`config.mk`:
```
export PLATFORM = asap7
export DESIGN_NAME = cpu_run_controller_flat
export DESIGN_NICKNAME = d
export VERILOG_FILES = /design/src/rtl/cpu_run_controller_if.sv /design/src/rtl/cpu_run_controller.sv /design/src/flat_wrapper.sv
export SDC_FILE = /design/constraint.sdc
export NUM_CORES = 1
export LEC_CHECK = 0
export ABC_CLOCK_PERIOD_IN_PS = 638
export BUFFER_PORTS_ARGS = -buffer_cell BUFx4_ASAP7_75t_R
export CAP_MARGIN = 40
export CORE_MARGIN = 2.5
export CORE_UTILIZATION = 30
export CORNER = TC
export CTS_CLUSTER_DIAMETER = 5
export DETAILED_ROUTE_END_ITERATION = 8
export GPL_TIMING_DRIVEN = 0
export SLEW_MARGIN = 25
export SYNTH_ARGS = -nofsm -noshare
export SYNTH_HDL_FRONTEND = slang
export SYNTH_SLANG_ARGS = --single-unit
```
`constraint.sdc`:
```
# times in ps, capacitances in fF
create_clock -name clk -period 638 [get_ports clk]
set_clock_uncertainty 20 [all_clocks]
set_input_delay 31.9 -clock clk [delete_from_list [all_inputs] [get_ports clk]]
set_output_delay 31.9 -clock clk [all_outputs]
set_load 0.5 [all_outputs]
```
`src/rtl/cpu_run_controller_if.sv`:
```
// Dump-port bundle: one word plus address and last flag, moved by a valid/ready handshake.
// The controller drives the word (master); the consumer returns ready (slave).
interface cpu_run_controller_if #(
   parameter int ADDR_W = 9,
   parameter int DATA_W = 32
);
   logic              valid;
   logic              ready;
   logic [ADDR_W-1:0] addr;
   logic [DATA_W-1:0] data;
   logic              last;

   modport master (output valid, addr, data, last, input ready);
   modport slave  (input valid, addr, data, last, output ready);
endinterface

```
`src/rtl/cpu_run_controller.sv`:
```
// Run/halt sequencer for the pipelined CPU: counts run cycles, halts on finish or timeout,
// then owns the data memory read port and streams every word out on the dump interface.
module cpu_run_controller #(
   parameter int DEPTH   = 512,
   parameter int ADDR_W  = 9,
   parameter int DATA_W  = 32,
   parameter int CYC_W   = 32,
   parameter int TIMEOUT = 300
) (
   input  logic                 clk,
   input  logic                 rst_n,
   input  logic                 start,
   input  logic                 finish_in,
   output logic                 cpu_en,
   output logic                 mem_sel,
   output logic [ADDR_W-1:0]    mem_raddr,
   input  logic [DATA_W-1:0]    mem_rdata,
   cpu_run_controller_if.master dump,
   output logic [CYC_W-1:0]     cycle_count,
   output logic                 done,
   output logic                 timed_out
);
   typedef enum logic [2:0] {IDLE, RUN, DUMP_RD, DUMP_CAP, DUMP_OUT, DONE} state_t;

   localparam logic [ADDR_W-1:0] LAST_IDX    = ADDR_W'(DEPTH - 1);
   localparam logic [CYC_W-1:0]  TIMEOUT_CNT = CYC_W'(TIMEOUT);

   state_t            state, state_nxt;
   logic [ADDR_W-1:0] idx;
   logic [ADDR_W-1:0] dump_addr_q;
   logic [DATA_W-1:0] dump_data_q;
   logic              is_last;
   logic              hit_timeout;

   assign is_last     = (idx == LAST_IDX);
   assign hit_timeout = (cycle_count + CYC_W'(1) == TIMEOUT_CNT);
   assign mem_raddr   = idx;
   assign dump.addr   = dump_addr_q;
   assign dump.data   = dump_data_q;

   always_ff @(posedge clk or negedge rst_n) begin
      if (!rst_n) state <= IDLE;
      else        state <= state_nxt;
   end

   // NOTE: every output and next-state term gets a default first, so no path can infer a latch.
   always_comb begin
      state_nxt  = state;
      cpu_en     = 1'b0;
      mem_sel    = 1'b0;
      dump.valid = 1'b0;
      dump.last  = 1'b0;
      done       = 1'b0;
      case (state)
         IDLE: if (start) state_nxt = RUN;
         RUN: begin
            cpu_en = 1'b1;
            if (finish_in || hit_timeout) state_nxt = DUMP_RD;
         end
         DUMP_RD: begin
            mem_sel   = 1'b1;
            state_nxt = DUMP_CAP;
         end
         DUMP_CAP: begin
            mem_sel   = 1'b1;
            state_nxt = DUMP_OUT;
         end
         DUMP_OUT: begin
            mem_sel    = 1'b1;
            dump.valid = 1'b1;
            dump.last  = is_last;
            if (dump.ready) state_nxt = is_last ? DONE : DUMP_RD;
         end
         DONE: begin
            mem_sel = 1'b1;
            done    = 1'b1;
         end
         default: state_nxt = IDLE;
      endcase
   end

   // NOTE: datapath registers use non-blocking assignments and clear on the async reset so no
   // stale word or count is visible after rst_n.
   always_ff @(posedge clk or negedge rst_n) begin
      if (!rst_n) begin
         idx         <= '0;
         cycle_count <= '0;
         timed_out   <= 1'b0;
         dump_addr_q <= '0;
         dump_data_q <= '0;
      end else begin
         case (state)
            IDLE: if (start) begin
               idx         <= '0;
               cycle_count <= '0;
               timed_out   <= 1'b0;
            end
            RUN: begin
               if (cycle_count != '1) cycle_count <= cycle_count + CYC_W'(1);
               // finish_in wins a tie with the timeout
               if (!finish_in && hit_timeout) timed_out <= 1'b1;
            end
            DUMP_CAP: begin
               dump_data_q <= mem_rdata;
               dump_addr_q <= idx;
            end
            DUMP_OUT: if (dump.ready && !is_last) idx <= idx + ADDR_W'(1);
            default: ;
         endcase
      end
   end
endmodule

```
`src/flat_wrapper.sv`:
```
// flat-port wrapper written by rule: the top's interface ports become plain ports
module cpu_run_controller_flat 
#(
   parameter int DEPTH   = 512,
   parameter int ADDR_W  = 9,
   parameter int DATA_W  = 32,
   parameter int CYC_W   = 32,
   parameter int TIMEOUT = 300
)
  (clk, rst_n, start, finish_in, cpu_en, mem_sel, mem_raddr, mem_rdata, cycle_count, done, timed_out, dump_valid, dump_addr, dump_data, dump_last, dump_ready);
  cpu_run_controller_if #(.ADDR_W(ADDR_W), .DATA_W(DATA_W)) dump_i ();
  input  logic clk;
  input  logic rst_n;
  input  logic start;
  input  logic finish_in;
  output logic cpu_en;
  output logic mem_sel;
  output logic [ADDR_W-1:0] mem_raddr;
  input  logic [DATA_W-1:0] mem_rdata;
  output logic [CYC_W-1:0] cycle_count;
  output logic done;
  output logic timed_out;
  output wire logic [$bits(dump_i.valid)-1:0] dump_valid;
  output wire logic [$bits(dump_i.addr)-1:0] dump_addr;
  output wire logic [$bits(dump_i.data)-1:0] dump_data;
  output wire logic [$bits(dump_i.last)-1:0] dump_last;
  input wire logic [$bits(dump_i.ready)-1:0] dump_ready;
  assign dump_valid = dump_i.valid;
  assign dump_addr = dump_i.addr;
  assign dump_data = dump_i.data;
  assign dump_last = dump_i.last;
  assign dump_i.ready = dump_ready;
  cpu_run_controller #(.DEPTH(DEPTH), .ADDR_W(ADDR_W), .DATA_W(DATA_W), .CYC_W(CYC_W), .TIMEOUT(TIMEOUT)) u_core (.clk(clk), .rst_n(rst_n), .start(start), .finish_in(finish_in), .cpu_en(cpu_en), .mem_sel(mem_sel), .mem_raddr(mem_raddr), .mem_rdata(mem_rdata), .dump(dump_i), .cycle_count(cycle_count), .done(done), .timed_out(timed_out));
endmodule
```
`asap7_excerpts/config.mk`:
```
# From asap7/config.mk (excerpt)
# The design's config.mk overrides what is set with ?=.
export DONT_USE_CELLS          = *x1p*_ASAP7* *xp*_ASAP7*
export DONT_USE_CELLS          += SDF* ICG*
export IO_PLACER_H             ?= M4
export IO_PLACER_V             ?= M5
export PLACE_DENSITY ?= 0.60
export MIN_ROUTING_LAYER       ?= M2
export MIN_CLK_ROUTING_LAYER   ?= M4
export MAX_ROUTING_LAYER       ?= M7
```
`asap7_excerpts/tech.lef`:
```
# From asap7/lef/asap7_tech_1x_201209.lef (excerpt)
LAYER M1
  TYPE ROUTING ;
  DIRECTION VERTICAL ;
  PITCH 0.036 ;
  WIDTH 0.018 ;
END M1
LAYER M2
  TYPE ROUTING ;
  DIRECTION HORIZONTAL ;
  WIDTH 0.018 ;
  PITCH 0.045 0.036 ;
END M2
LAYER M3
  TYPE ROUTING ;
  DIRECTION VERTICAL ;
  PITCH 0.036 ;
  WIDTH 0.018 ;
END M3
LAYER M4
  TYPE ROUTING ;
  DIRECTION HORIZONTAL ;
  PITCH 0.048 ;
  WIDTH 0.024 ;
END M4
LAYER M5
  TYPE ROUTING ;
  DIRECTION VERTICAL ;
  PITCH 0.048 ;
  WIDTH 0.024 ;
END M5
LAYER M6
  TYPE ROUTING ;
  DIRECTION HORIZONTAL ;
  PITCH 0.064 ;
  WIDTH 0.032 ;
END M6
LAYER M7
  TYPE ROUTING ;
  DIRECTION VERTICAL ;
  PITCH 0.064 ;
  WIDTH 0.032 ;
  TYPE ROUTING ;
  DIRECTION VERTICAL ;
END M7
# From asap7/lef/asap7sc7p5t_28_R_1x_220121a.lef (excerpt)
SITE asap7sc7p5t
  CLASS CORE ;
  SIZE 0.054 BY 0.270 ;
END asap7sc7p5t
```
`asap7_excerpts/setRC.tcl`:
```
# From asap7/setRC.tcl (excerpt)
# Resistance in kohm and capacitance in fF, per um of wire. Final timing uses extracted values instead.
set_layer_rc -layer M2 -resistance 4.62311E-02 -capacitance 1.84542E-01
set_layer_rc -layer M3 -resistance 3.63251E-02 -capacitance 1.53955E-01
set_layer_rc -layer M4 -resistance 2.03083E-02 -capacitance 1.89434E-01
set_layer_rc -layer M5 -resistance 1.93005E-02 -capacitance 1.71593E-01
set_layer_rc -layer M6 -resistance 1.18619E-02 -capacitance 1.76146E-01
set_layer_rc -layer M7 -resistance 1.25311E-02 -capacitance 1.47030E-01
set_wire_rc -signal -resistance 3.23151E-02 -capacitance 1.73323E-01
set_wire_rc -clock -resistance 5.13971E-02 -capacitance 1.44549E-01
```
`asap7_excerpts/cells.lib`:
```
/* An excerpt, not the whole library; the values are those that the flow read. Cells: for some kinds
   of gate, the type with the most total area after synthesis (run 1). Some cells of the worst setup
   path after synthesis (run 1) are included. Some of that path's arcs have their delay table, with
   only the index points near the path's slews and loads. Where several tables fit an arc's edges,
   the slowest sets its delay; tables that set no delay on this path are left out. All files have
   the units and conditions of the first. Everything else is left out. */
/* asap7/lib/NLDM/asap7sc7p5t_AO_RVT_TT_nldm_211120.lib.gz */
library (asap7sc7p5t_AO_RVT_TT_nldm_211120) {
  delay_model : table_lookup;
  capacitive_load_unit (1,ff);
  leakage_power_unit : "1pW";
  time_unit : "1ps";
  voltage_unit : "1V";
  input_threshold_pct_fall : 50;
  input_threshold_pct_rise : 50;
  nom_temperature : 25;
  nom_voltage : 0.7;
  output_threshold_pct_fall : 50;
  output_threshold_pct_rise : 50;
  slew_lower_threshold_pct_fall : 10;
  slew_lower_threshold_pct_rise : 10;
  slew_upper_threshold_pct_fall : 90;
  slew_upper_threshold_pct_rise : 90;
  operating_conditions (PVT_0P7V_25C) {
    process : 1;
    temperature : 25;
    voltage : 0.7;
  }
  lu_table_template (delay_template_7x7_x1) {
    variable_1 : input_net_transition;
    variable_2 : total_output_net_capacitance;
  }
  cell (AO21x1_ASAP7_75t_R) {
    area : 0.08748;
    leakage_power () {
      value : 121.333;
    }
    pin (Y) {
      direction : output;
      function : "(A1 * A2) + (B)";
      max_capacitance : 46.08;
    }
    pin (A1) {
      direction : input;
      capacitance : 0.556025;
    }
    pin (A2) {
      direction : input;
      capacitance : 0.57002;
    }
    pin (B) {
      direction : input;
      capacitance : 0.570737;
    }
  }
  cell (AO32x2_ASAP7_75t_R) {
    area : 0.13122;
    pin (Y) {
      direction : output;
      function : "(A1 * A2 * A3) + (B1 * B2)";
      max_capacitance : 92.16;
      timing () {
        related_pin : "A3";
        timing_sense : positive_unate;
        timing_type : combinational;
        when : "(A1 * A2 * !B1 * !B2)";
        cell_rise (delay_template_7x7_x1) {
          index_1 ("10, 20");
          index_2 ("1.44, 2.88");
          values ( \
            "29.1983, 33.3578", \
            "30.9944, 35.1571" \
          );
        }
      }
    }
    pin (A1) {
      direction : input;
      capacitance : 0.508399;
    }
    pin (A2) {
      direction : input;
      capacitance : 0.416656;
    }
    pin (A3) {
      direction : input;
      capacitance : 0.463995;
    }
    pin (B1) {
      direction : input;
      capacitance : 0.444464;
    }
    pin (B2) {
      direction : input;
      capacitance : 0.401344;
    }
  }
}
/* asap7/lib/NLDM/asap7sc7p5t_INVBUF_RVT_TT_nldm_220122.lib.gz */
library (asap7sc7p5t_INVBUF_RVT_TT_nldm_211120) {
  lu_table_template (delay_template_7x7_x1) {
    variable_1 : input_net_transition;
    variable_2 : total_output_net_capacitance;
  }
  cell (BUFx3_ASAP7_75t_R) {
    area : 0.08748;
    pin (Y) {
      direction : output;
      function : "A";
      max_capacitance : 92.16;
      timing () {
        related_pin : "A";
        timing_sense : positive_unate;
        timing_type : combinational;
        cell_fall (delay_template_7x7_x1) {
          index_1 ("10, 20");
          index_2 ("2.88, 5.76, 11.52");
          values ( \
            "20.5664, 24.3236, 30.9962", \
            "24.2364, 27.9728, 34.4761" \
          );
        }
      }
    }
    pin (A) {
      direction : input;
      capacitance : 0.62959;
    }
  }
  cell (INVx1_ASAP7_75t_R) {
    area : 0.04374;
    leakage_power () {
      value : 51.1588;
    }
    pin (Y) {
      direction : output;
      function : "!A";
      max_capacitance : 46.08;
    }
    pin (A) {
      direction : input;
      capacitance : 0.619928;
    }
  }
}
/* asap7/lib/NLDM/asap7sc7p5t_OA_RVT_TT_nldm_211120.lib.gz */
library (asap7sc7p5t_OA_RVT_TT_nldm_211120) {
  cell (OAI21x1_ASAP7_75t_R) {
    area : 0.11664;
    leakage_power () {
      value : 140.085;
    }
    pin (Y) {
      direction : output;
      function : "(!A1 * !A2) + (!B)";
      max_capacitance : 46.08;
    }
    pin (A1) {
      direction : input;
      capacitance : 1.1124;
    }
    pin (A2) {
      direction : input;
      capacitance : 0.952497;
    }
    pin (B) {
      direction : input;
      capacitance : 1.25069;
    }
  }
}
/* asap7/lib/NLDM/asap7sc7p5t_SEQ_RVT_TT_nldm_220123.lib */
library (asap7sc7p5t_SEQ_RVT_TT_nldm_220123) {
  lu_table_template (delay_template_7x7) {
    variable_1 : input_net_transition;
    variable_2 : total_output_net_capacitance;
  }
  cell (DFFASRHQNx1_ASAP7_75t_R) {
    area : 0.37908;
    leakage_power () {
      value : 288.555;
    }
    pin (QN) {
      direction : output;
      function : "IQN";
      max_capacitance : 46.08;
      timing () {
        related_pin : "CLK";
        timing_sense : non_unate;
        timing_type : rising_edge;
        cell_fall (delay_template_7x7) {
          index_1 ("5, 10, 20");
          index_2 ("2.88, 5.76");
          values ( \
            "67.2161, 80.6453", \
            "68.9454, 82.3745", \
            "72.3062, 85.7377" \
          );
        }
      }
    }
    pin (CLK) {
      direction : input;
      capacitance : 0.462899;
    }
    pin (D) {
      direction : input;
      capacitance : 0.561679;
    }
    pin (RESETN) {
      direction : input;
      capacitance : 0.73979;
    }
    pin (SETN) {
      direction : input;
      capacitance : 1.07945;
    }
    ff (IQN,IQNN) {
      clear : "!SETN";
      clocked_on : "CLK";
      next_state : "!D";
      preset : "!RESETN";
    }
  }
}
/* asap7/lib/NLDM/asap7sc7p5t_SIMPLE_RVT_TT_nldm_211120.lib.gz */
library (asap7sc7p5t_SIMPLE_RVT_TT_nldm_211120) {
  lu_table_template (delay_template_7x7_x1) {
    variable_1 : input_net_transition;
    variable_2 : total_output_net_capacitance;
  }
  cell (AND2x2_ASAP7_75t_R) {
    area : 0.08748;
    leakage_power () {
      value : 149.786;
    }
    pin (Y) {
      direction : output;
      function : "(A * B)";
      max_capacitance : 92.16;
    }
    pin (A) {
      direction : input;
      capacitance : 0.483326;
    }
    pin (B) {
      direction : input;
      capacitance : 0.526322;
    }
  }
  cell (AND4x1_ASAP7_75t_R) {
    area : 0.10206;
    pin (Y) {
      direction : output;
      function : "(A * B * C * D)";
      max_capacitance : 46.08;
      timing () {
        related_pin : "B";
        timing_sense : positive_unate;
        timing_type : combinational;
        cell_rise (delay_template_7x7_x1) {
          index_1 ("20, 40");
          index_2 ("0.72, 1.44");
          values ( \
            "31.2459, 35.3909", \
            "35.6354, 39.8292" \
          );
        }
      }
    }
    pin (A) {
      direction : input;
      capacitance : 0.59462;
    }
    pin (B) {
      direction : input;
      capacitance : 0.552521;
    }
    pin (C) {
      direction : input;
      capacitance : 0.549304;
    }
    pin (D) {
      direction : input;
      capacitance : 0.567779;
    }
  }
  cell (OR4x1_ASAP7_75t_R) {
    area : 0.10206;
    pin (Y) {
      direction : output;
      function : "(A) + (B) + (C) + (D)";
      max_capacitance : 46.08;
      timing () {
        related_pin : "B";
        timing_sense : positive_unate;
        timing_type : combinational;
        cell_fall (delay_template_7x7_x1) {
          index_1 ("10, 20, 40");
          index_2 ("0.72, 1.44, 2.88");
          values ( \
            "35.3552, 39.434, 46.0291", \
            "37.5363, 41.6042, 48.1986", \
            "42.1769, 46.2311, 52.866" \
          );
        }
      }
    }
    pin (A) {
      direction : input;
      capacitance : 0.596175;
    }
    pin (B) {
      direction : input;
      capacitance : 0.551855;
    }
    pin (C) {
      direction : input;
      capacitance : 0.547777;
    }
    pin (D) {
      direction : input;
      capacitance : 0.567232;
    }
  }
  cell (OR5x1_ASAP7_75t_R) {
    area : 0.11664;
    pin (Y) {
      direction : output;
      function : "(A) + (B) + (C) + (D) + (E)";
      max_capacitance : 46.08;
      timing () {
        related_pin : "D";
        timing_sense : positive_unate;
        timing_type : combinational;
        cell_fall (delay_template_7x7_x1) {
          index_1 ("20, 40");
          index_2 ("0.72, 1.44");
          values ( \
            "47.8468, 52.3726", \
            "51.3961, 55.9351" \
          );
        }
      }
    }
    pin (A) {
      direction : input;
      capacitance : 0.516661;
    }
    pin (B) {
      direction : input;
      capacitance : 0.469667;
    }
    pin (C) {
      direction : input;
      capacitance : 0.468006;
    }
    pin (D) {
      direction : input;
      capacitance : 0.468636;
    }
    pin (E) {
      direction : input;
      capacitance : 0.505944;
    }
  }
  cell (XNOR2x2_ASAP7_75t_R) {
    area : 0.16038;
    pin (Y) {
      direction : output;
      function : "(A * B) + (!A * !B)";
      max_capacitance : 92.16;
      timing () {
        related_pin : "B";
        timing_sense : negative_unate;
        timing_type : combinational;
        when : "!A";
        cell_rise (delay_template_7x7_x1) {
          index_1 ("10, 20");
          index_2 ("1.44, 2.88");
          values ( \
            "29.7374, 33.0178", \
            "32.7222, 36.0274" \
          );
        }
      }
    }
    pin (A) {
      direction : input;
      capacitance : 0.972655;
    }
    pin (B) {
      direction : input;
      capacitance : 0.940348;
    }
  }
}
```
# Yosys cells after proc, flatten, opt, wreduce, memory -nomap -nowiden

Index checks and enable logic that the tools add are counted.

Output and inout bits: 88
Word-level logic and storage cells: 55
Input port bits: 37
Register bits after elaboration: 86

Add/sub/neg operators: 2
Bitwise logic cells: 1
Muxes and demuxes: 19
Reductions and logical operators: 13
Eq/ne operators: 14

Operator list:

| kind                                                                     | number |
|---|---|
| 32-bit 2-to-1 mux                                                        | 2 |
| 32-bit one-hot mux with 2 select lines                                   | 1 |
| 32-bit by 1-bit adder with 32-bit output (second input constant)         | 1 |
| 32-bit by 9-bit equality test with 1-bit output (second input constant)  | 1 |
| 32-bit inequality test (second input constant)                           | 1 |
| 9-bit 2-to-1 mux                                                         | 2 |
| 3-bit one-hot mux with 6 select lines                                    | 1 |
| 9-bit one-hot mux with 2 select lines                                    | 1 |
| 3-bit 2-to-1 mux                                                         | 4 |
| 9-bit by 1-bit adder with 9-bit output (second input constant)           | 1 |
| 9-bit equality test (second input constant)                              | 1 |
| 3-bit AND reduction                                                      | 3 |
| 2-bit by 1-bit inequality test with 1-bit output (second input constant) | 4 |
| 1-bit 2-to-1 mux                                                         | 7 |
| 3-bit by 2-bit equality test with 1-bit output (second input constant)   | 2 |
| 3-bit equality test (second input constant)                              | 2 |
| 2-bit inequality test (second input constant)                            | 2 |
| 4-bit AND reduction                                                      | 1 |
| 2-bit nonzero test                                                       | 2 |
| 4-bit OR reduction                                                       | 1 |
| 3-bit by 1-bit equality test with 1-bit output (second input constant)   | 1 |
| 3-bit logical NOT                                                        | 1 |
| 1-bit logical AND                                                        | 2 |
| 1-bit logical NOT                                                        | 2 |
| other kinds (3)                                                          | 3 |

# Logic depth before layout (Yosys ltp)

Gate-level depths: netlist (run 1).

Depth in word-level cells: 5
Depth in mapped cells: 11

# Worst setup path after synthesis (run 1)

OpenSTA, ideal clock, no wires.

Path kind: reg2reg
Start: reg u_core.cycle_count[3]
End: reg u_core.timed_out
Cell stages (with the launch flop): 9
Arrival time: 365.7 ps
Setup slack: 230.5 ps
Data required time: 596.2 ps
Library setup time: 21.8 ps
Cells stage by stage: DFFASRHQNx1 -> OR5x1 -> BUFx3 -> OR4x1 -> OR2x2 -> XNOR2x2 -> AND5x1 -> AND4x1 -> AO32x2

Cells in the longest elaborated chain, start to end: 5

Ends and longest elaborated chain:

| what                                                              | line                      | RTL |
|---|---|---|
| start: declaration                                                | cpu_run_controller.sv:19  | `output logic [CYC_W-1:0] cycle_count,` |
| start signal: assignment                                          | cpu_run_controller.sv:99  | `if (cycle_count != '1) cycle_count <= cycle_count + CYC_W'(1);` |
| 32-bit by 1-bit adder with 32-bit output                          | cpu_run_controller.sv:36  | `assign hit_timeout = (cycle_count + CYC_W'(1) == TIMEOUT_CNT);` |
| 32-bit by 9-bit equality test with 1-bit output                   | cpu_run_controller.sv:36  |  |
| 1-bit logical AND                                                 | cpu_run_controller.sv:101 | `if (!finish_in && hit_timeout) timed_out <= 1'b1;` |
| 2-bit by 1-bit inequality test with 1-bit output (no source line) | --                        |  |
| 3-bit AND reduction (no source line)                              | --                        |  |
| end signal: assignment                                            | cpu_run_controller.sv:88  | `timed_out <= 1'b0;` |
| end signal: assignment                                            | cpu_run_controller.sv:96  | `timed_out <= 1'b0;` |
| end signal: assignment                                            | cpu_run_controller.sv:101 |  |
| end: declaration                                                  | cpu_run_controller.sv:21  | `output logic timed_out` |

Every way passes these cells.
A chain may end at the register's enable or synchronous reset.

# Final worst setup path (run 1)

Start: reg u_core.cycle_count[0]
End: reg u_core.state[1]

Cells in the longest elaborated chain, start to end: 5

Ends and longest elaborated chain:

| what                                                              | line                     | RTL |
|---|---|---|
| 32-bit by 1-bit adder with 32-bit output                          | cpu_run_controller.sv:36 |  |
| 32-bit by 9-bit equality test with 1-bit output                   | cpu_run_controller.sv:36 |  |
| 1-bit logical OR                                                  | cpu_run_controller.sv:58 | `if (finish_in \|\| hit_timeout) state_nxt = DUMP_RD;` |
| 2-bit by 1-bit inequality test with 1-bit output (no source line) | --                       |  |
| 4-bit AND reduction (no source line)                              | --                       |  |
| end signal: assignment                                            | cpu_run_controller.sv:43 | `else state <= state_nxt;` |
| end: declaration                                                  | cpu_run_controller.sv:28 | `state_t state, state_nxt;` |

Every way passes these cells.

# The excerpt's cells in the synthesized netlist (run 1)

Instances and area:

| cell type        | number | area of all instances (µm²) |
|---|---|---|
| DFFASRHQNx1      | 86     | 32.601 |
| AO21x1           | 66     | 5.774 |
| INVx1            | 94     | 4.112 |
| AND2x2           | 37     | 3.237 |
| OAI21x1          | 23     | 2.683 |
| OR4x1            | 19     | 1.939 |
| OR5x1            | 10     | 1.166 |
| XNOR2x2          | 5      | 0.802 |
| BUFx3            | 4      | 0.350 |
| AO32x2           | 2      | 0.262 |
| AND4x1           | 1      | 0.102 |
| other types (29) | 190    | 19.712 |
| all cells        | 537    | 72.740 |

# Slew, load and delay along the worst setup path after synthesis (run 1)

OpenSTA, ideal clock, no wires.

Path kind: reg2reg
Launch clock arrival: 0.0 ps

Arcs:

| cell type   | arc       | edges        | input transition (ps) | fanout | load (fF) | arc delay (ps) | arrival at the output (ps) |
|---|---|---|---|---|---|---|---|
| DFFASRHQNx1 | CLK to QN | rise to fall | 0.0                   | 5      | 3.08      | 66.4           | 66.4 |
| OR5x1       | D to Y    | fall to fall | 39.4                  | 2      | 1.18      | 54.2           | 120.6 |
| BUFx3       | A to Y    | fall to fall | 19.9                  | 10     | 6.99      | 29.3           | 149.9 |
| OR4x1       | B to Y    | fall to fall | 20.2                  | 2      | 1.72      | 42.9           | 192.9 |
| OR2x2       | B to Y    | fall to fall | 21.1                  | 4      | 3.22      | 31.8           | 224.6 |
| XNOR2x2     | B to Y    | fall to rise | 17.2                  | 1      | 0.47      | 29.7           | 254.3 |
| AND5x1      | C to Y    | rise to rise | 9.2                   | 4      | 2.75      | 47.7           | 302.0 |
| AND4x1      | B to Y    | rise to rise | 33.8                  | 2      | 0.98      | 35.8           | 337.7 |
| AO32x2      | A3 to Y   | rise to rise | 17.3                  | 1      | 0.56      | 28.0           | 365.7 |

Arrival time: 365.7 ps
Data required time: 596.2 ps
Setup slack: 230.5 ps

==> flow_summary.html, run 1 <==
<table>
<tr><th>Metric</th><th>Value</th></tr>
<tr><th colspan="2">Critical path</th></tr>
<tr><td>Worst flop-to-flop path endpoint</td><td>u_core.state[1]</td></tr>
<tr><td>Crit-path cells</td><td>OR5x1 -&gt; BUFx3 -&gt; OR4x1 -&gt; OR2x2 -&gt; XNOR2x2 -&gt; AND5x1 -&gt; AND4x1 -&gt; OA211x2</td></tr>
<tr><td>Reg-to-Reg Start</td><td>u_core.cycle_count[0]</td></tr>
<tr><td>Worst-path maximum fanout</td><td>10</td></tr>
<tr><td>Data arrival time of the critical path</td><td>476 ps</td></tr>
<tr><td>Endpoint kind of the worst setup timing path</td><td>flop</td></tr>
<tr><td>R2R setup slack</td><td>192 ps</td></tr>
<tr><td>Startpoint type of the worst setup path</td><td>flop</td></tr>
<tr><td>Stage delay of the slowest cell on the critical path</td><td>85 ps</td></tr>
<tr><td>Number of cells traversed by the worst register-to-register path</td><td>8</td></tr>
<tr><td>Depth of the critical timing path with buffers and inverters included</td><td>8</td></tr>
<tr><td>CP max-delay cell</td><td>DFFASRHQNx1</td></tr>
<tr><td>Data required, critical path</td><td>668 ps</td></tr>
<tr><td>Count of buffer and inverter cells on the critical path</td><td>1</td></tr>
<tr><td>Dominant delay contributor by cell family on the critical path</td><td>simple AND/OR/NAND/NOR gates</td></tr>
<tr><td>Critical Path Source</td><td>u_core.cycle_count[0]</td></tr>
<tr><td>Critical path type</td><td>flop to flop</td></tr>
<tr><th colspan="2">Route</th></tr>
<tr><td>Per-cell routed wire length</td><td>2.22 microns</td></tr>
<tr><td>Avg Vias per Cell</td><td>6.48</td></tr>
<tr><td>Antenna-violating nets left</td><td>0</td></tr>
<tr><td>First-pass detailed-route iteration total</td><td>3</td></tr>
<tr><td>Iter 0 DRT Violations</td><td>164</td></tr>
<tr><td>Count of unresolved DRC violations after routing</td><td>0</td></tr>
<tr><td>Detailed-route wire length</td><td>2050 microns</td></tr>
<tr><td>Via Count</td><td>5,989</td></tr>
<tr><th colspan="2">Synth</th></tr>
<tr><td>Synth warnings</td><td>1</td></tr>
<tr><td>Most area-hungry cell type in the Yosys netlist</td><td>DFFASRHQNx1</td></tr>
<tr><td>Dominant cells by area after synthesis</td><td>DFFASRHQNx1, AO21x1, INVx1, AND2x2, OAI21x1</td></tr>
<tr><td>Sequential-to-total area share from yosys stat</td><td>44.8%</td></tr>
<tr><td>Count of cell types in the netlist</td><td>40</td></tr>
<tr><td>Post-synth top area share</td><td>44.8%</td></tr>
<tr><td>Number of register bits inferred by synthesis</td><td>86</td></tr>
<tr><td>Instance count of the mapped netlist</td><td>537</td></tr>
<tr><td>Netlist area before placement</td><td>72.7 sq um</td></tr>
<tr><td>Synth Area per Inst</td><td>0.135 sq um</td></tr>
<tr><th colspan="2">Global route</th></tr>
<tr><td>Pin count of the biggest net entering global routing</td><td>87</td></tr>
<tr><td>Number of global-route vias before repair</td><td>5,155</td></tr>
<tr><td>Tot GR Track Use</td><td>5.62%</td></tr>
<tr><td>Global-route congestion overflow total</td><td>0</td></tr>
<tr><td>First-pass GRT wire length</td><td>3030 microns</td></tr>
<tr><th colspan="2">Final layout</th></tr>
<tr><td>Finished Cell Area</td><td>98.6 sq um</td></tr>
<tr><td>FF+latch area</td><td>32.6 sq um</td></tr>
<tr><td>Filler Cell Count</td><td>1,229</td></tr>
<tr><td>Footprint of the multi-input gates</td><td>33.6 sq um</td></tr>
<tr><td>Area added between synthesis and finish</td><td>35.6%</td></tr>
<tr><td>Fraction of layout instances using a drive strength above 1</td><td>38.2%</td></tr>
<tr><td>Number of nets in the layout</td><td>844</td></tr>
<tr><td>Antenna cell count</td><td>0</td></tr>
<tr><td>Non-filler cells, final</td><td>924</td></tr>
<tr><th colspan="2">Power and ir drop</th></tr>
<tr><td>Part of the total power dissipated in the clock network</td><td>47.0%</td></tr>
<tr><td>Part of the power in registers</td><td>43.7%</td></tr>
<tr><td>Max IR drop VDD</td><td>682 uV</td></tr>
<tr><td>Share of total power consumed by net switching</td><td>33.4%</td></tr>
<tr><td>Switching component of the power</td><td>0.0000711 W</td></tr>
<tr><td>Int Power</td><td>0.000142 W</td></tr>
<tr><td>Power per Cell Area</td><td>2160 nW/um^2</td></tr>
<tr><td>Comb pwr share</td><td>9.3%</td></tr>
<tr><td>Leakage</td><td>95.8 nW</td></tr>
<tr><th colspan="2">Run</th></tr>
<tr><td>Max-Cap Viols</td><td>0</td></tr>
<tr><th colspan="2">Place</th></tr>
<tr><td>Area post-placement</td><td>92.4 sq um</td></tr>
<tr><td>Post-placement cell count</td><td>858</td></tr>
<tr><td>Final weighted congestion in routability-driven placement</td><td>0.543</td></tr>
<tr><td>Worst slack, placed</td><td>197 ps</td></tr>
<tr><td>Hpwl dp</td><td>1540 microns</td></tr>
<tr><td>I/O Buffers</td><td>124</td></tr>
<tr><th colspan="2">STA</th></tr>
<tr><td>Total of endpoints with negative setup slack in the final report</td><td>0</td></tr>
<tr><td>Achievable Freq</td><td>2.24 GHz</td></tr>
<tr><td>Fin crit period</td><td>446 ps</td></tr>
<tr><td>Setup TNS</td><td>0 ps</td></tr>
<tr><td>Fin. Hold Viols</td><td>0</td></tr>
<tr><td>Setup repair after global routing missed its margin</td><td>false</td></tr>
<tr><td>Worst relative slew slack</td><td>71.0%</td></tr>
<tr><td>Final cycle utilization of the critical path</td><td>69.9%</td></tr>
<tr><td>Transition at the pin with the smallest max-transition slack</td><td>92.7 ps</td></tr>
<tr><td>Worst Setup Slack, final</td><td>192 ps</td></tr>
<tr><td>Count of final max-slew check failures</td><td>0</td></tr>
<tr><th colspan="2">Floorplanning</th></tr>
<tr><td>Chip Height</td><td>20.6 microns</td></tr>
<tr><td>Full die area</td><td>423 sq um</td></tr>
<tr><td>Count of pins on the block boundary</td><td>125</td></tr>
<tr><td>Number of cell rows</td><td>56</td></tr>
<tr><td>Die width</td><td>20.6 microns</td></tr>
<tr><td>Initial Utilization</td><td>31.0%</td></tr>
<tr><td>Standard cell core area</td><td>234 sq um</td></tr>
<tr><th colspan="2">Hold path</th></tr>
<tr><td>Start point of the worst min-delay path</td><td>mem_rdata[12]</td></tr>
<tr><td>End point of the most critical hold path</td><td>u_core.dump.data[12]</td></tr>
<tr><td>Kind of path behind the tightest hold check</td><td>input pin to flop</td></tr>
<tr><td>Worst Hold Path Cells</td><td>4</td></tr>
<tr><th colspan="2">CTS</th></tr>
<tr><td>Buffers inserted during post-CTS setup optimization</td><td>0</td></tr>
<tr><td>CTS tree</td><td>built</td></tr>
<tr><td>Clock latency reported for the late side of the worst-skew pair</td><td>67 ps</td></tr>
<tr><td>Num Clock Sinks</td><td>86</td></tr>
<tr><td>Depth of the CTS H-tree</td><td>3</td></tr>
<tr><td>Clock root buffer</td><td>BUFx4</td></tr>
<tr><td>Maximum clock insertion buffer count</td><td>2</td></tr>
<tr><td>Clock-pin slew on the worst setup and hold paths</td><td>31 ps</td></tr>
<tr><td>Clock buffer count from CTS</td><td>9</td></tr>
<tr><th colspan="2">Outcome</th></tr>
<tr><td>Status</td><td>complete, no violations</td></tr>
</table>
[timing repair]
item / CTS / global route
resized for setup: 0 / 0
hold endpoints to repair: 119 / 95
hold buffers: 36 / 12
[kinds of logic (layout without fill, tap and decap cells)]
| family | count (synthesis) | count (layout) | share of synthesized area, % |
|---|---|---|---|
| AOI/OAI and AO/OA | 142 | 142 | 20.6 |
| and+or+nand+nor | 181 | 181 | 24.1 |
| other | 1 | 86 | 0.0601 |
| DFF | 86 | 86 | 44.8 |
| xor gates and xnor gates | 7 | 7 | 1.54 |
| buffers and inverters | 120 | 310 | 8.90 |
[metrics by stage]
stage               util [%]  hold slack (ps)  power (W)
finish                  42.1             4.16   0.000213
global route            42.1            0.492   0.000221
CTS                     41.4            0.328   0.000212
detailed placement      39.4             46.4   0.000109
global placement        39.4             45.6   0.000109
floorplan                  -            -9.26   0.000100
[worst max path at each step]
stage / to / slack [ps]
3_5_place_dp: u_core.timed_out / 197
4_1_cts: u_core.state[1] / 193
5_1_grt: u_core.state[1] / 184
2_1_floorplan: u_core.timed_out / 230
6_report: u_core.state[1] / 192
3_3_place_gp: u_core.timed_out / 198
[cell usage in the layout, fill, tap and decap left out, types with 4 or more instances in the layout]
cell	netlist	layout
OA21x2	21	21
NOR2x1	22	22
AO32x1	12	12
NOR3x1	5	5
AO21x1	66	66
OR3x1	24	24
OR5x1	10	10
TIEHIx1	1	86
XNOR2x2	5	5
BUFx2	16	65
BUFx6f	5	5
OA211x2	4	4
OR4x1	19	19
OAI21x1	23	23
BUFx4	0	133
AND2x2	37	37
DFFASRHQNx1	86	86
OR2x2	15	15
AND3x1	14	14
BUFx3	4	4
INVx1	94	94
AND5x1	4	4
NAND2x1	22	22
[registers in the layout, summed over array words and instances (netlist names)]
name / count
u_core.state: 3
u_core.dump.addr: 9
u_core.cycle_count: 32
u_core.timed_out: 1
u_core.mem_raddr: 9
u_core.dump.data: 32
[power by group through the flow]
stage	clock (W)	sequential (W)	combinational (W)
after detailed placement	0	0.0000962	0.0000129
after floorplan	0	0.0000962	0.00000377
after global placement	0	0.0000962	0.0000128
final	0.000100	0.0000929	0.0000198
after CTS	0.000102	0.0000929	0.0000168
after global routing	0.000107	0.0000928	0.0000211
[Yosys cell counts]
master	count
AOI211x1	2
AND2x4	2
OR2x6	1
BUFx3	4
AO22x1	2
OR4x2	1
BUFx6f	5
OR3x1	24
OR5x1	10
OR2x2	15
AND5x2	1
INVx1	94
BUFx2	16
OA31x2	1
NOR2x1	22
OA211x2	4
AOI21x1	2
OA21x2	21
AND4x1	1
AO32x1	12
OR4x1	19
AO32x2	2
AO21x1	66
XOR2x2	2
NAND2x2	1
XNOR2x2	5
BUFx4f	1
DFFASRHQNx1	86
OAI22x1	2
AOI221x1	2
AOI22x1	2
AND5x1	4
TIEHIx1	1
NAND2x1	22
OA222x2	1
AND2x2	37
NOR3x1	5
AND3x1	14
OAI21x1	23
NAND3x1	2
[per-layer routing]
metal	wire length, microns	share of wire, %	track usage [%]	vias up
M7	0	0	0	-
M6	0	0	0	0
M5	58	2.8	1.45	0
M4	268	13	2.77	50
M3	874	43	9.80	362
M2	849	41	13.6	3308
M1	-	-	-	2269
[worst reg2reg max path: stages, from the launching register on]
cell and delay, ps:
DFFASRHQNx1 85, OR5x1 55, BUFx3 33, OR4x1 46, OR2x2 35, XNOR2x2 32
AND5x1 53, AND4x1 43, OA211x2 29
[area by class of cell]
| type | instances | share of cell area (%) |
|---|---|---|
| Timing Repair Buffer | 174 | 17.3 |
| Multi-Input combinational cell | 330 | 34.1 |
| Tap cell | 112 | 3.31 |
| Buffer | 26 | 2.39 |
| Tie cell | 86 | 3.81 |
| Clock inverter | 5 | 0.709 |
| Clock buffer | 11 | 1.21 |
| Inverter | 94 | 4.17 |
| Sequential cell | 86 | 33.0 |
Note: power is estimated with default switching activity, not from simulation.
==> run 2, diff against run 1 <==
--- a/config.mk
+++ b/config.mk
@@ -5,7 +5,8 @@
 export SDC_FILE = /design/constraint.sdc
 export NUM_CORES = 1
 export LEC_CHECK = 0
-export ABC_CLOCK_PERIOD_IN_PS = 638
+export ABC_AREA = 1
+export ABC_CLOCK_PERIOD_IN_PS = 422
 export BUFFER_PORTS_ARGS = -buffer_cell BUFx4_ASAP7_75t_R
 export CAP_MARGIN = 40
 export CORE_MARGIN = 2.5
==> constraint.sdc (replaced) <==
# times in ps, capacitances in fF
create_clock -name clk -period 422 [get_ports clk]
set_clock_uncertainty 20 [all_clocks]
set_input_delay 21.1 -clock clk [delete_from_list [all_inputs] [get_ports clk]]
set_output_delay 21.1 -clock clk [all_outputs]
set_load 0.5 [all_outputs]
==> flow_summary.html, run 2 <==
<table>
<tr><th>Metric</th><th>Value</th></tr>
<tr><th colspan="2">Route</th></tr>
<tr><td>Via Count</td><td>6,211 (+3.7%)</td></tr>
<tr><td>Detailed-route wire length</td><td>2130 microns (+3.8%)</td></tr>
<tr><td>Avg Vias per Cell</td><td>5.87 (-9.4%)</td></tr>
<tr><td>Count of unresolved DRC violations after routing</td><td>0 (unchanged)</td></tr>
<tr><td>Iter 0 DRT Violations</td><td>139 (-15%)</td></tr>
<tr><td>First-pass detailed-route iteration total</td><td>3 (unchanged)</td></tr>
<tr><td>M2 routed wirelength after detailed routing</td><td>846 microns (-0.35%)</td></tr>
<tr><td>Antenna-violating nets left</td><td>0 (unchanged)</td></tr>
<tr><td>Per-cell routed wire length</td><td>2.01 microns (-9.4%)</td></tr>
<tr><td>Wire length on M3</td><td>967 microns (+11%)</td></tr>
<tr><td>Max layer used</td><td>M5</td></tr>
<tr><td>M4 routed wirelength</td><td>274 microns (+2.2%)</td></tr>
<tr><th colspan="2">STA</th></tr>
<tr><td>Transition at the pin with the smallest max-transition slack</td><td>130 ps (+37.4 ps)</td></tr>
<tr><td>Tightest hold margin</td><td>7.97 ps (+3.81 ps)</td></tr>
<tr><td>Setup TNS</td><td>0 ps (unchanged)</td></tr>
<tr><td>Final cycle utilization of the critical path</td><td>96.6% (+27 points)</td></tr>
<tr><td>Fin. Hold Viols</td><td>0 (unchanged)</td></tr>
<tr><td>Worst Setup Slack, final</td><td>14.4 ps (-177 ps)</td></tr>
<tr><td>Total of endpoints with negative setup slack in the final report</td><td>0 (unchanged)</td></tr>
<tr><td>Fin crit period</td><td>408 ps (-38.7 ps)</td></tr>
<tr><td>Worst relative slew slack</td><td>59.3% (-12 points)</td></tr>
<tr><td>Setup repair after global routing missed its margin</td><td>true</td></tr>
<tr><td>Achievable Freq</td><td>2.45 GHz (+9.5%)</td></tr>
<tr><td>Count of final max-slew check failures</td><td>0 (unchanged)</td></tr>
<tr><th colspan="2">Floorplanning</th></tr>
<tr><td>Standard cell core area</td><td>249 sq um (+6.5%)</td></tr>
<tr><td>Count of pins on the block boundary</td><td>125 (unchanged)</td></tr>
<tr><td>Die width</td><td>21.0 microns (+1.9%)</td></tr>
<tr><td>Full die area</td><td>440 sq um (+3.9%)</td></tr>
<tr><td>Number of cell rows</td><td>58 (+3.6%)</td></tr>
<tr><td>Initial Utilization</td><td>30.7% (-0.37 points)</td></tr>
<tr><td>Chip Height</td><td>21.0 microns (+1.9%)</td></tr>
<tr><th colspan="2">Synth</th></tr>
<tr><td>Instance count of the mapped netlist</td><td>592 (+10%)</td></tr>
<tr><td>Post-synth top area share</td><td>42.6% (-2.2 points)</td></tr>
<tr><td>Sequential-to-total area share from yosys stat</td><td>42.6% (-2.2 points)</td></tr>
<tr><td>Asr flop ratio synth</td><td>100% (unchanged)</td></tr>
<tr><td>Synth Area per Inst</td><td>0.129 sq um (-4.6%)</td></tr>
<tr><td>Most area-hungry cell type in the Yosys netlist</td><td>DFFASRHQNx1</td></tr>
<tr><td>Number of register bits inferred by synthesis</td><td>86 (unchanged)</td></tr>
<tr><td>Synth cell count leaders</td><td>NOR2x1, INVx1, DFFASRHQNx1, NAND2x1, AO21x1</td></tr>
<tr><td>Main synth FF type</td><td>DFFASRHQNx1</td></tr>
<tr><td>Count of cell types in the netlist</td><td>31 (-23%)</td></tr>
<tr><td>Synth warnings</td><td>1 (unchanged)</td></tr>
<tr><td>Most frequent cell after synthesis</td><td>NOR2x1</td></tr>
<tr><td>Dominant cells by area after synthesis</td><td>DFFASRHQNx1, NOR2x1, NAND2x1, INVx1, AO21x1</td></tr>
<tr><td>Netlist area before placement</td><td>76.5 sq um (+5.2%)</td></tr>
<tr><th colspan="2">Critical path</th></tr>
<tr><td>Dominant delay contributor by cell family on the critical path</td><td>simple AND/OR/NAND/NOR gates</td></tr>
<tr><td>Count of buffer and inverter cells on the critical path</td><td>2 (+1)</td></tr>
<tr><td>Crit-path cells</td><td>NOR2x2 -&gt; NAND2x2 -&gt; BUFx3 -&gt; NOR3x1 -&gt; INVx1 -&gt; NOR2x1 -&gt; XOR2x2 -&gt; OAI21x1 -&gt; NOR2x1 -&gt; NAND3x1 -&gt; AOI21x1 -&gt; NAND2x1 -&gt; NAND2x1</td></tr>
<tr><td>Endpoint kind of the worst setup timing path</td><td>flop</td></tr>
<tr><td>CP max-delay cell</td><td>DFFASRHQNx1</td></tr>
<tr><td>Data arrival time of the critical path</td><td>438 ps (-38 ps)</td></tr>
<tr><td>Number of cells traversed by the worst register-to-register path</td><td>13 (+5)</td></tr>
<tr><td>Data required, critical path</td><td>453 ps (-215 ps)</td></tr>
<tr><td>Stage delay of the slowest cell on the critical path</td><td>78 ps (-7 ps)</td></tr>
<tr><td>Startpoint type of the worst setup path</td><td>flop</td></tr>
<tr><td>Critical Path Source</td><td>u_core.cycle_count[3]</td></tr>
<tr><td>R2R setup slack</td><td>14 ps (-177 ps)</td></tr>
<tr><td>Reg-to-Reg Start</td><td>u_core.cycle_count[3]</td></tr>
<tr><td>Critical path type</td><td>flop to flop</td></tr>
<tr><td>Worst-path maximum fanout</td><td>5 (-5)</td></tr>
<tr><td>Worst flop-to-flop path endpoint</td><td>u_core.state[2]</td></tr>
<tr><th colspan="2">Hold path</th></tr>
<tr><td>Kind of path behind the tightest hold check</td><td>input pin to flop</td></tr>
<tr><td>Worst Hold Path Cells</td><td>5 (+1)</td></tr>
<tr><td>End point of the most critical hold path</td><td>u_core.dump.data[14]</td></tr>
<tr><td>Start point of the worst min-delay path</td><td>mem_rdata[14]</td></tr>
<tr><th colspan="2">CTS</th></tr>
<tr><td>Num Clock Sinks</td><td>86 (unchanged)</td></tr>
<tr><td>Clock root buffer</td><td>BUFx4</td></tr>
<tr><td>Clock buffer count from CTS</td><td>9 (unchanged)</td></tr>
<tr><td>Clock latency reported for the late side of the worst-skew pair</td><td>68 ps (about the same)</td></tr>
<tr><td>Clock-pin slew on the worst setup and hold paths</td><td>29 ps (-2 ps)</td></tr>
<tr><td>Depth of the CTS H-tree</td><td>3 (unchanged)</td></tr>
<tr><td>CTS tree</td><td>built</td></tr>
<tr><td>Maximum clock insertion buffer count</td><td>2 (unchanged)</td></tr>
<tr><th colspan="2">Power and ir drop</th></tr>
<tr><td>Power per Cell Area</td><td>8940 nW/um^2 (+310%)</td></tr>
<tr><td>Leakage</td><td>86.6 nW (-9.6%)</td></tr>
<tr><td>Max IR drop VDD</td><td>3950 uV (+480%)</td></tr>
<tr><th colspan="2">Place</th></tr>
<tr><td>Hpwl dp</td><td>1590 microns (+3.7%)</td></tr>
<tr><td>Worst slack, placed</td><td>-17.4 ps (-215 ps)</td></tr>
<tr><td>Area post-placement</td><td>96.3 sq um (+4.2%)</td></tr>
<tr><td>Final weighted congestion in routability-driven placement</td><td>0.545 (+0.44%)</td></tr>
<tr><td>I/O Buffers</td><td>124 (unchanged)</td></tr>
<tr><th colspan="2">Global route</th></tr>
<tr><td>Number of global-route vias before repair</td><td>5,743 (+11%)</td></tr>
<tr><td>Tot GR Track Use</td><td>5.77% (+0.15 points)</td></tr>
<tr><td>First-pass GRT wire length</td><td>3200 microns (+5.5%)</td></tr>
<tr><td>Pin count of the biggest net entering global routing</td><td>66 (-24%)</td></tr>
<tr><td>Global-route congestion overflow total</td><td>0 (unchanged)</td></tr>
<tr><th colspan="2">Final layout</th></tr>
<tr><td>Filler Cell Count</td><td>1,319 (+7.3%)</td></tr>
<tr><td>Area added between synthesis and finish</td><td>40.8%</td></tr>
<tr><td>Footprint of the multi-input gates</td><td>37.7 sq um (+12%)</td></tr>
<tr><td>Fraction of layout instances using a drive strength above 1</td><td>36.3% (-1.9 points)</td></tr>
<tr><td>Final Util</td><td>43.2% (+1.1 points)</td></tr>
<tr><td>Number of nets in the layout</td><td>975 (+16%)</td></tr>
<tr><td>Commonest cells after routing, fill and taps aside</td><td>BUFx4, BUFx2, NOR2x1</td></tr>
<tr><td>Antenna cell count</td><td>0 (unchanged)</td></tr>
<tr><td>FF+latch area</td><td>32.6 sq um (unchanged)</td></tr>
<tr><td>Finished Cell Area</td><td>108 sq um (+9.2%)</td></tr>
<tr><td>Leading cell type in the layout, fill and taps excluded</td><td>BUFx4</td></tr>
<tr><th colspan="2">Run</th></tr>
<tr><td>Max-Cap Viols</td><td>0 (unchanged)</td></tr>
<tr><th colspan="2">Outcome</th></tr>
<tr><td>Status</td><td>complete, no violations</td></tr>
</table>
run 2: changes by cell type in the layout (fill, tap and decap cells not counted), moves of 19 or more:
cell	delta
NOR2x1	+97
BUFx2	+56
OR3x1	-21
AND2x2	-19
NAND2x1	+38
AOI21x1	+20
run 2: kinds of logic (layout without fill, tap and decap cells):
| group | count (synthesis) | after routing | synth area share [%] |
|---|---|---|---|
| flip-flops | 86 | 86 | 42.6 |
| AO/OA/AOI/OAI | 132 | 132 | 19.1 |
| other | 1 | 86 | 0.0572 |
| AND/OR/NAND/NOR | 233 | 233 | 28.2 |
| XOR/XNOR | 8 | 8 | 1.68 |
| buffers and inverters | 132 | 397 | 8.35 |
run 2: layout make-up:
class	instances	share of cell area (%)
tie	86	3.49
clock inverter	6	0.717
tap	116	3.14
inverter	114	4.67
timing repair buffer	250	20.6
buffer	18	1.26
sequential	86	30.3
clock buffer	9	0.852
multi-input combinational	373	35.0
run 2: metal layers:
layer  global-route usage (%)  vias up
M1                          -     2458
M2                       13.5     3393
M3                       10.8      320
M4                       3.05       40
M5                      0.901        0
M6                          0        0
M7                          0        -
run 2: timing repair:
action                                 CTS  global route
pin swaps                                2             3
endpoints found under the hold margin  122             0
hold buffers                           107             0
setup endpoints to repair               24            27
gates cloned                             0             0
setup buffers                            4            15
run 2: tightest hold or removal path, cell delays in order:
cell    delay, ps
BUFx2          15
BUFx4          24
BUFx2          18
AO21x1         19
BUFx2          17
run 2: per-stage QoR:
| step | instances | power, W |
|---|---|---|
| after detailed placement | 917 | 0.000750 |
| final | 1058 | 0.000963 |
| after global routing | 1058 | 0.00101 |
| after floorplan | 677 | 0.000585 |
| after global placement | 917 | 0.000748 |
| after CTS | 1043 | 0.000964 |
run 2: power breakdown:
group / switching (W) / internal (W) / total [W] / leakage (nW)
combinational: 0.000235 / 0.000279 / 0.000514 / 71.7
sequential: 0.0000469 / 0.000262 / 0.000309 / 13.2
clock: 0.0000936 / 0.0000467 / 0.000140 / 1.75
total: 0.000376 / 0.000587 / 0.000963 / 86.6
run 2: how the worst max path moves through the flow:
| stage | to | cells past startpoint |
|---|---|---|
| finish | u_core.state[2] | 13 |
| global route | u_core.state[2] | 13 |
| CTS | u_core.state[2] | 13 |
| detailed placement | u_core.cycle_count[3] | 10 |
| global placement | u_core.cycle_count[3] | 10 |
| floorplan | u_core.cycle_count[3] | 10 |
==> run 3, diff against run 2 <==
--- a/config.mk
+++ b/config.mk
@@ -15,6 +15,8 @@
 export CTS_CLUSTER_DIAMETER = 5
 export DETAILED_ROUTE_END_ITERATION = 8
 export GPL_TIMING_DRIVEN = 0
+export HOLD_SLACK_MARGIN = 10.0
+export PLACE_DENSITY = 0.53
 export SLEW_MARGIN = 25
 export SYNTH_ARGS = -nofsm -noshare
 export SYNTH_HDL_FRONTEND = slang
==> flow_summary.html, run 3 (synthesized netlist as in run 2, its figures left out) <==
<table>
<tr><th>Metric</th><th>Value</th></tr>
<tr><th colspan="2">STA</th></tr>
<tr><td>Transition at the pin with the smallest max-transition slack</td><td>195 ps (+65.1 ps)</td></tr>
<tr><td>Total of endpoints with negative setup slack in the final report</td><td>0 (unchanged)</td></tr>
<tr><td>Final cycle utilization of the critical path</td><td>95.6% (-0.99 points)</td></tr>
<tr><td>Worst relative slew slack</td><td>39.0% (-20 points)</td></tr>
<tr><td>Achievable Freq</td><td>2.48 GHz (+1.0%)</td></tr>
<tr><td>Fin. Hold Viols</td><td>0 (unchanged)</td></tr>
<tr><td>Fin crit period</td><td>403 ps (-4.18 ps)</td></tr>
<tr><td>Setup TNS</td><td>0 ps (unchanged)</td></tr>
<tr><td>Setup repair after global routing missed its margin</td><td>false</td></tr>
<tr><td>Count of final max-slew check failures</td><td>0 (unchanged)</td></tr>
<tr><th colspan="2">Final layout</th></tr>
<tr><td>Non-filler cells, final</td><td>1,094 (+3.4%)</td></tr>
<tr><td>FF+latch area</td><td>32.6 sq um (unchanged)</td></tr>
<tr><td>Fraction of layout instances using a drive strength above 1</td><td>38.8% (+2.4 points)</td></tr>
<tr><td>Area added between synthesis and finish</td><td>45.2%</td></tr>
<tr><td>Antenna cell count</td><td>0 (unchanged)</td></tr>
<tr><td>Filler Cell Count</td><td>1,345 (+2.0%)</td></tr>
<tr><td>Footprint of the multi-input gates</td><td>37.8 sq um (+0.15%)</td></tr>
<tr><td>Leading cell type in the layout, fill and taps excluded</td><td>BUFx2</td></tr>
<tr><td>Number of nets in the layout</td><td>1,010 (+3.6%)</td></tr>
<tr><td>Commonest cells after routing, fill and taps aside</td><td>BUFx2, BUFx4, NOR2x1</td></tr>
<tr><td>Final Util</td><td>44.5% (+1.3 points)</td></tr>
<tr><th colspan="2">Critical path</th></tr>
<tr><td>Endpoint kind of the worst setup timing path</td><td>output port</td></tr>
<tr><td>Number of cells traversed by the worst register-to-register path</td><td>11 (-2)</td></tr>
<tr><td>Crit-path cells</td><td>NOR2x1 -&gt; AND2x2 -&gt; NAND2x2 -&gt; NOR2x1 -&gt; NAND2x1 -&gt; NOR2x1 -&gt; AND2x2 -&gt; AND3x1 -&gt; BUFx3 -&gt; BUFx4</td></tr>
<tr><td>Worst flop-to-flop path endpoint</td><td>u_core.cycle_count[3]</td></tr>
<tr><td>Data arrival time of the critical path</td><td>362 ps (-76 ps)</td></tr>
<tr><td>Startpoint type of the worst setup path</td><td>flop</td></tr>
<tr><td>Stage delay of the slowest cell on the critical path</td><td>77 ps (about the same)</td></tr>
<tr><td>Most frequent cell on the critical path</td><td>NOR2x1</td></tr>
<tr><td>Count of buffer and inverter cells on the critical path</td><td>2 (unchanged)</td></tr>
<tr><td>Reg-to-Reg Start</td><td>u_core.cycle_count[6]</td></tr>
<tr><td>Data required, critical path</td><td>381 ps (-72 ps)</td></tr>
<tr><td>Dominant delay contributor by cell family on the critical path</td><td>simple AND/OR/NAND/NOR gates</td></tr>
<tr><td>Worst-path maximum fanout</td><td>4 (-1)</td></tr>
<tr><td>CP max-delay cell</td><td>DFFASRHQNx1</td></tr>
<tr><td>R2R setup slack</td><td>19 ps (+5 ps)</td></tr>
<tr><td>Critical path type</td><td>flop to output port</td></tr>
<tr><th colspan="2">CTS</th></tr>
<tr><td>CTS tree</td><td>built</td></tr>
<tr><td>Num Clock Sinks</td><td>86 (unchanged)</td></tr>
<tr><td>Clock root buffer</td><td>BUFx4</td></tr>
<tr><td>Clock buffer count from CTS</td><td>9 (unchanged)</td></tr>
<tr><td>Clock latency reported for the late side of the worst-skew pair</td><td>69 ps (about the same)</td></tr>
<tr><td>Maximum clock insertion buffer count</td><td>2 (unchanged)</td></tr>
<tr><td>Depth of the CTS H-tree</td><td>3 (unchanged)</td></tr>
<tr><td>Clock-pin slew on the worst setup and hold paths</td><td>33 ps (+4 ps)</td></tr>
<tr><th colspan="2">Place</th></tr>
<tr><td>Post-placement cell count</td><td>917 (unchanged)</td></tr>
<tr><td>Hpwl dp</td><td>1620 microns (+1.7%)</td></tr>
<tr><td>I/O Buffers</td><td>124 (unchanged)</td></tr>
<tr><td>Final weighted congestion in routability-driven placement</td><td>0.550 (+0.99%)</td></tr>
<tr><th colspan="2">Route</th></tr>
<tr><td>Detailed-route wire length</td><td>2150 microns (+1.1%)</td></tr>
<tr><td>First-pass detailed-route iteration total</td><td>4 (+1)</td></tr>
<tr><td>Per-cell routed wire length</td><td>1.97 microns (-2.2%)</td></tr>
<tr><td>Iter 0 DRT Violations</td><td>137 (-1.4%)</td></tr>
<tr><td>Antenna-violating nets left</td><td>0 (unchanged)</td></tr>
<tr><td>Via Count</td><td>6,314 (+1.7%)</td></tr>
<tr><td>Count of unresolved DRC violations after routing</td><td>0 (unchanged)</td></tr>
<tr><td>Avg Vias per Cell</td><td>5.77 (-1.7%)</td></tr>
<tr><th colspan="2">Power and ir drop</th></tr>
<tr><td>Max IR drop VDD</td><td>4920 uV (+25%)</td></tr>
<tr><td>Power per Cell Area</td><td>8880 nW/um^2 (-0.68%)</td></tr>
<tr><td>Leakage</td><td>89.8 nW (+3.7%)</td></tr>
<tr><td>Power, Total</td><td>0.000986 W (+2.4%)</td></tr>
<tr><th colspan="2">Global route</th></tr>
<tr><td>Tot GR Track Use</td><td>5.90% (+0.13 points)</td></tr>
<tr><td>Global-route congestion overflow total</td><td>0 (unchanged)</td></tr>
<tr><td>First-pass GRT wire length</td><td>3290 microns (+2.9%)</td></tr>
<tr><td>Number of global-route vias before repair</td><td>6,028 (+5.0%)</td></tr>
<tr><td>Pin count of the biggest net entering global routing</td><td>87 (+32%)</td></tr>
<tr><th colspan="2">Floorplanning</th></tr>
<tr><td>Full die area</td><td>440 sq um (unchanged)</td></tr>
<tr><td>Count of pins on the block boundary</td><td>125 (unchanged)</td></tr>
<tr><td>Initial Utilization</td><td>30.7% (unchanged)</td></tr>
<tr><td>Standard cell core area</td><td>249 sq um (unchanged)</td></tr>
<tr><td>Number of cell rows</td><td>58 (unchanged)</td></tr>
<tr><td>Die width</td><td>21.0 microns (unchanged)</td></tr>
<tr><td>Chip Height</td><td>21.0 microns (unchanged)</td></tr>
<tr><th colspan="2">Hold path</th></tr>
<tr><td>Worst Hold Path Cells</td><td>6 (+1)</td></tr>
<tr><td>End point of the most critical hold path</td><td>u_core.state[0]</td></tr>
<tr><td>Kind of path behind the tightest hold check</td><td>input pin to flop</td></tr>
<tr><td>Start point of the worst min-delay path</td><td>start</td></tr>
<tr><th colspan="2">Outcome</th></tr>
<tr><td>Status</td><td>complete, no violations</td></tr>
<tr><th colspan="2">Run</th></tr>
<tr><td>Max-Cap Viols</td><td>0 (unchanged)</td></tr>
</table>
-- run 3: metal layers --
layer / up-vias / wire length, microns / track usage, %
M4: 62 / 210 / 2.42
M3: 290 / 1000 / 11.6
M7: - / 0 / 0
M1: 2529 / - / -
M2: 3433 / 861 / 13.2
M6: 0 / 0 / 0
M5: 0 / 78 / 1.63
-- run 3: metrics by stage --
step                setup WS (ps)  instance area, sq um  hold WS, ps
CTS                          2.63                   110         11.2
global route                0.136                   111         11.0
floorplan                    18.3                  80.2        -20.1
detailed placement          -24.5                  96.3         33.7
global placement            -22.6                  96.3         33.4
finish                       18.6                   111         14.7
-- run 3: cell type report --
cell class,instances,share of cell area [%]
inverter,114,4.53
tap,116,3.04
buffer,18,1.22
sequential,86,29.3
clock buffer,9,0.827
clock inverter,7,1.33
tie,86,3.38
timing repair buffer,285,22.3
multi-input combinational,373,34.0
-- run 3: worst max path at each step --
stage	depth (start not counted)	endpoint	from
floorplan	10	u_core.cycle_count[3]	u_core.cycle_count[0]
global placement	12	u_core.state[2]	u_core.cycle_count[0]
detailed placement	12	u_core.state[2]	u_core.cycle_count[0]
CTS	10	dump_last	u_core.mem_raddr[1]
global route	12	u_core.state[2]	u_core.cycle_count[6]
finish	10	dump_last	u_core.mem_raddr[1]
-- run 3: repair_timing --
| action | in CTS | in global routing |
|---|---|---|
| hold buffers | 141 | 1 |
| setup endpoints to repair | 24 | 10 |
| pin swaps | 2 | 2 |
| endpoints found under the hold margin | 124 | 9 |
| setup buffers | 14 | 5 |
-- run 3: worst register-to-register path: cells and delay by family, from the launching register on --
kind / cells / stage delay (ps)
AND/OR/NAND/NOR: 6 / 186
flip-flops: 1 / 74
AO/OA/AOI/OAI: 3 / 70
buffers and inverters: 2 / 38
-- run 3: power breakdown --
group	leakage [nW]	internal [W]	total [W]	switching, W
Sequential	13.2	0.000261	0.000308	0.0000466
Clock	2.24	0.0000524	0.000158	0.000106
Combinational	74.4	0.000284	0.000520	0.000236
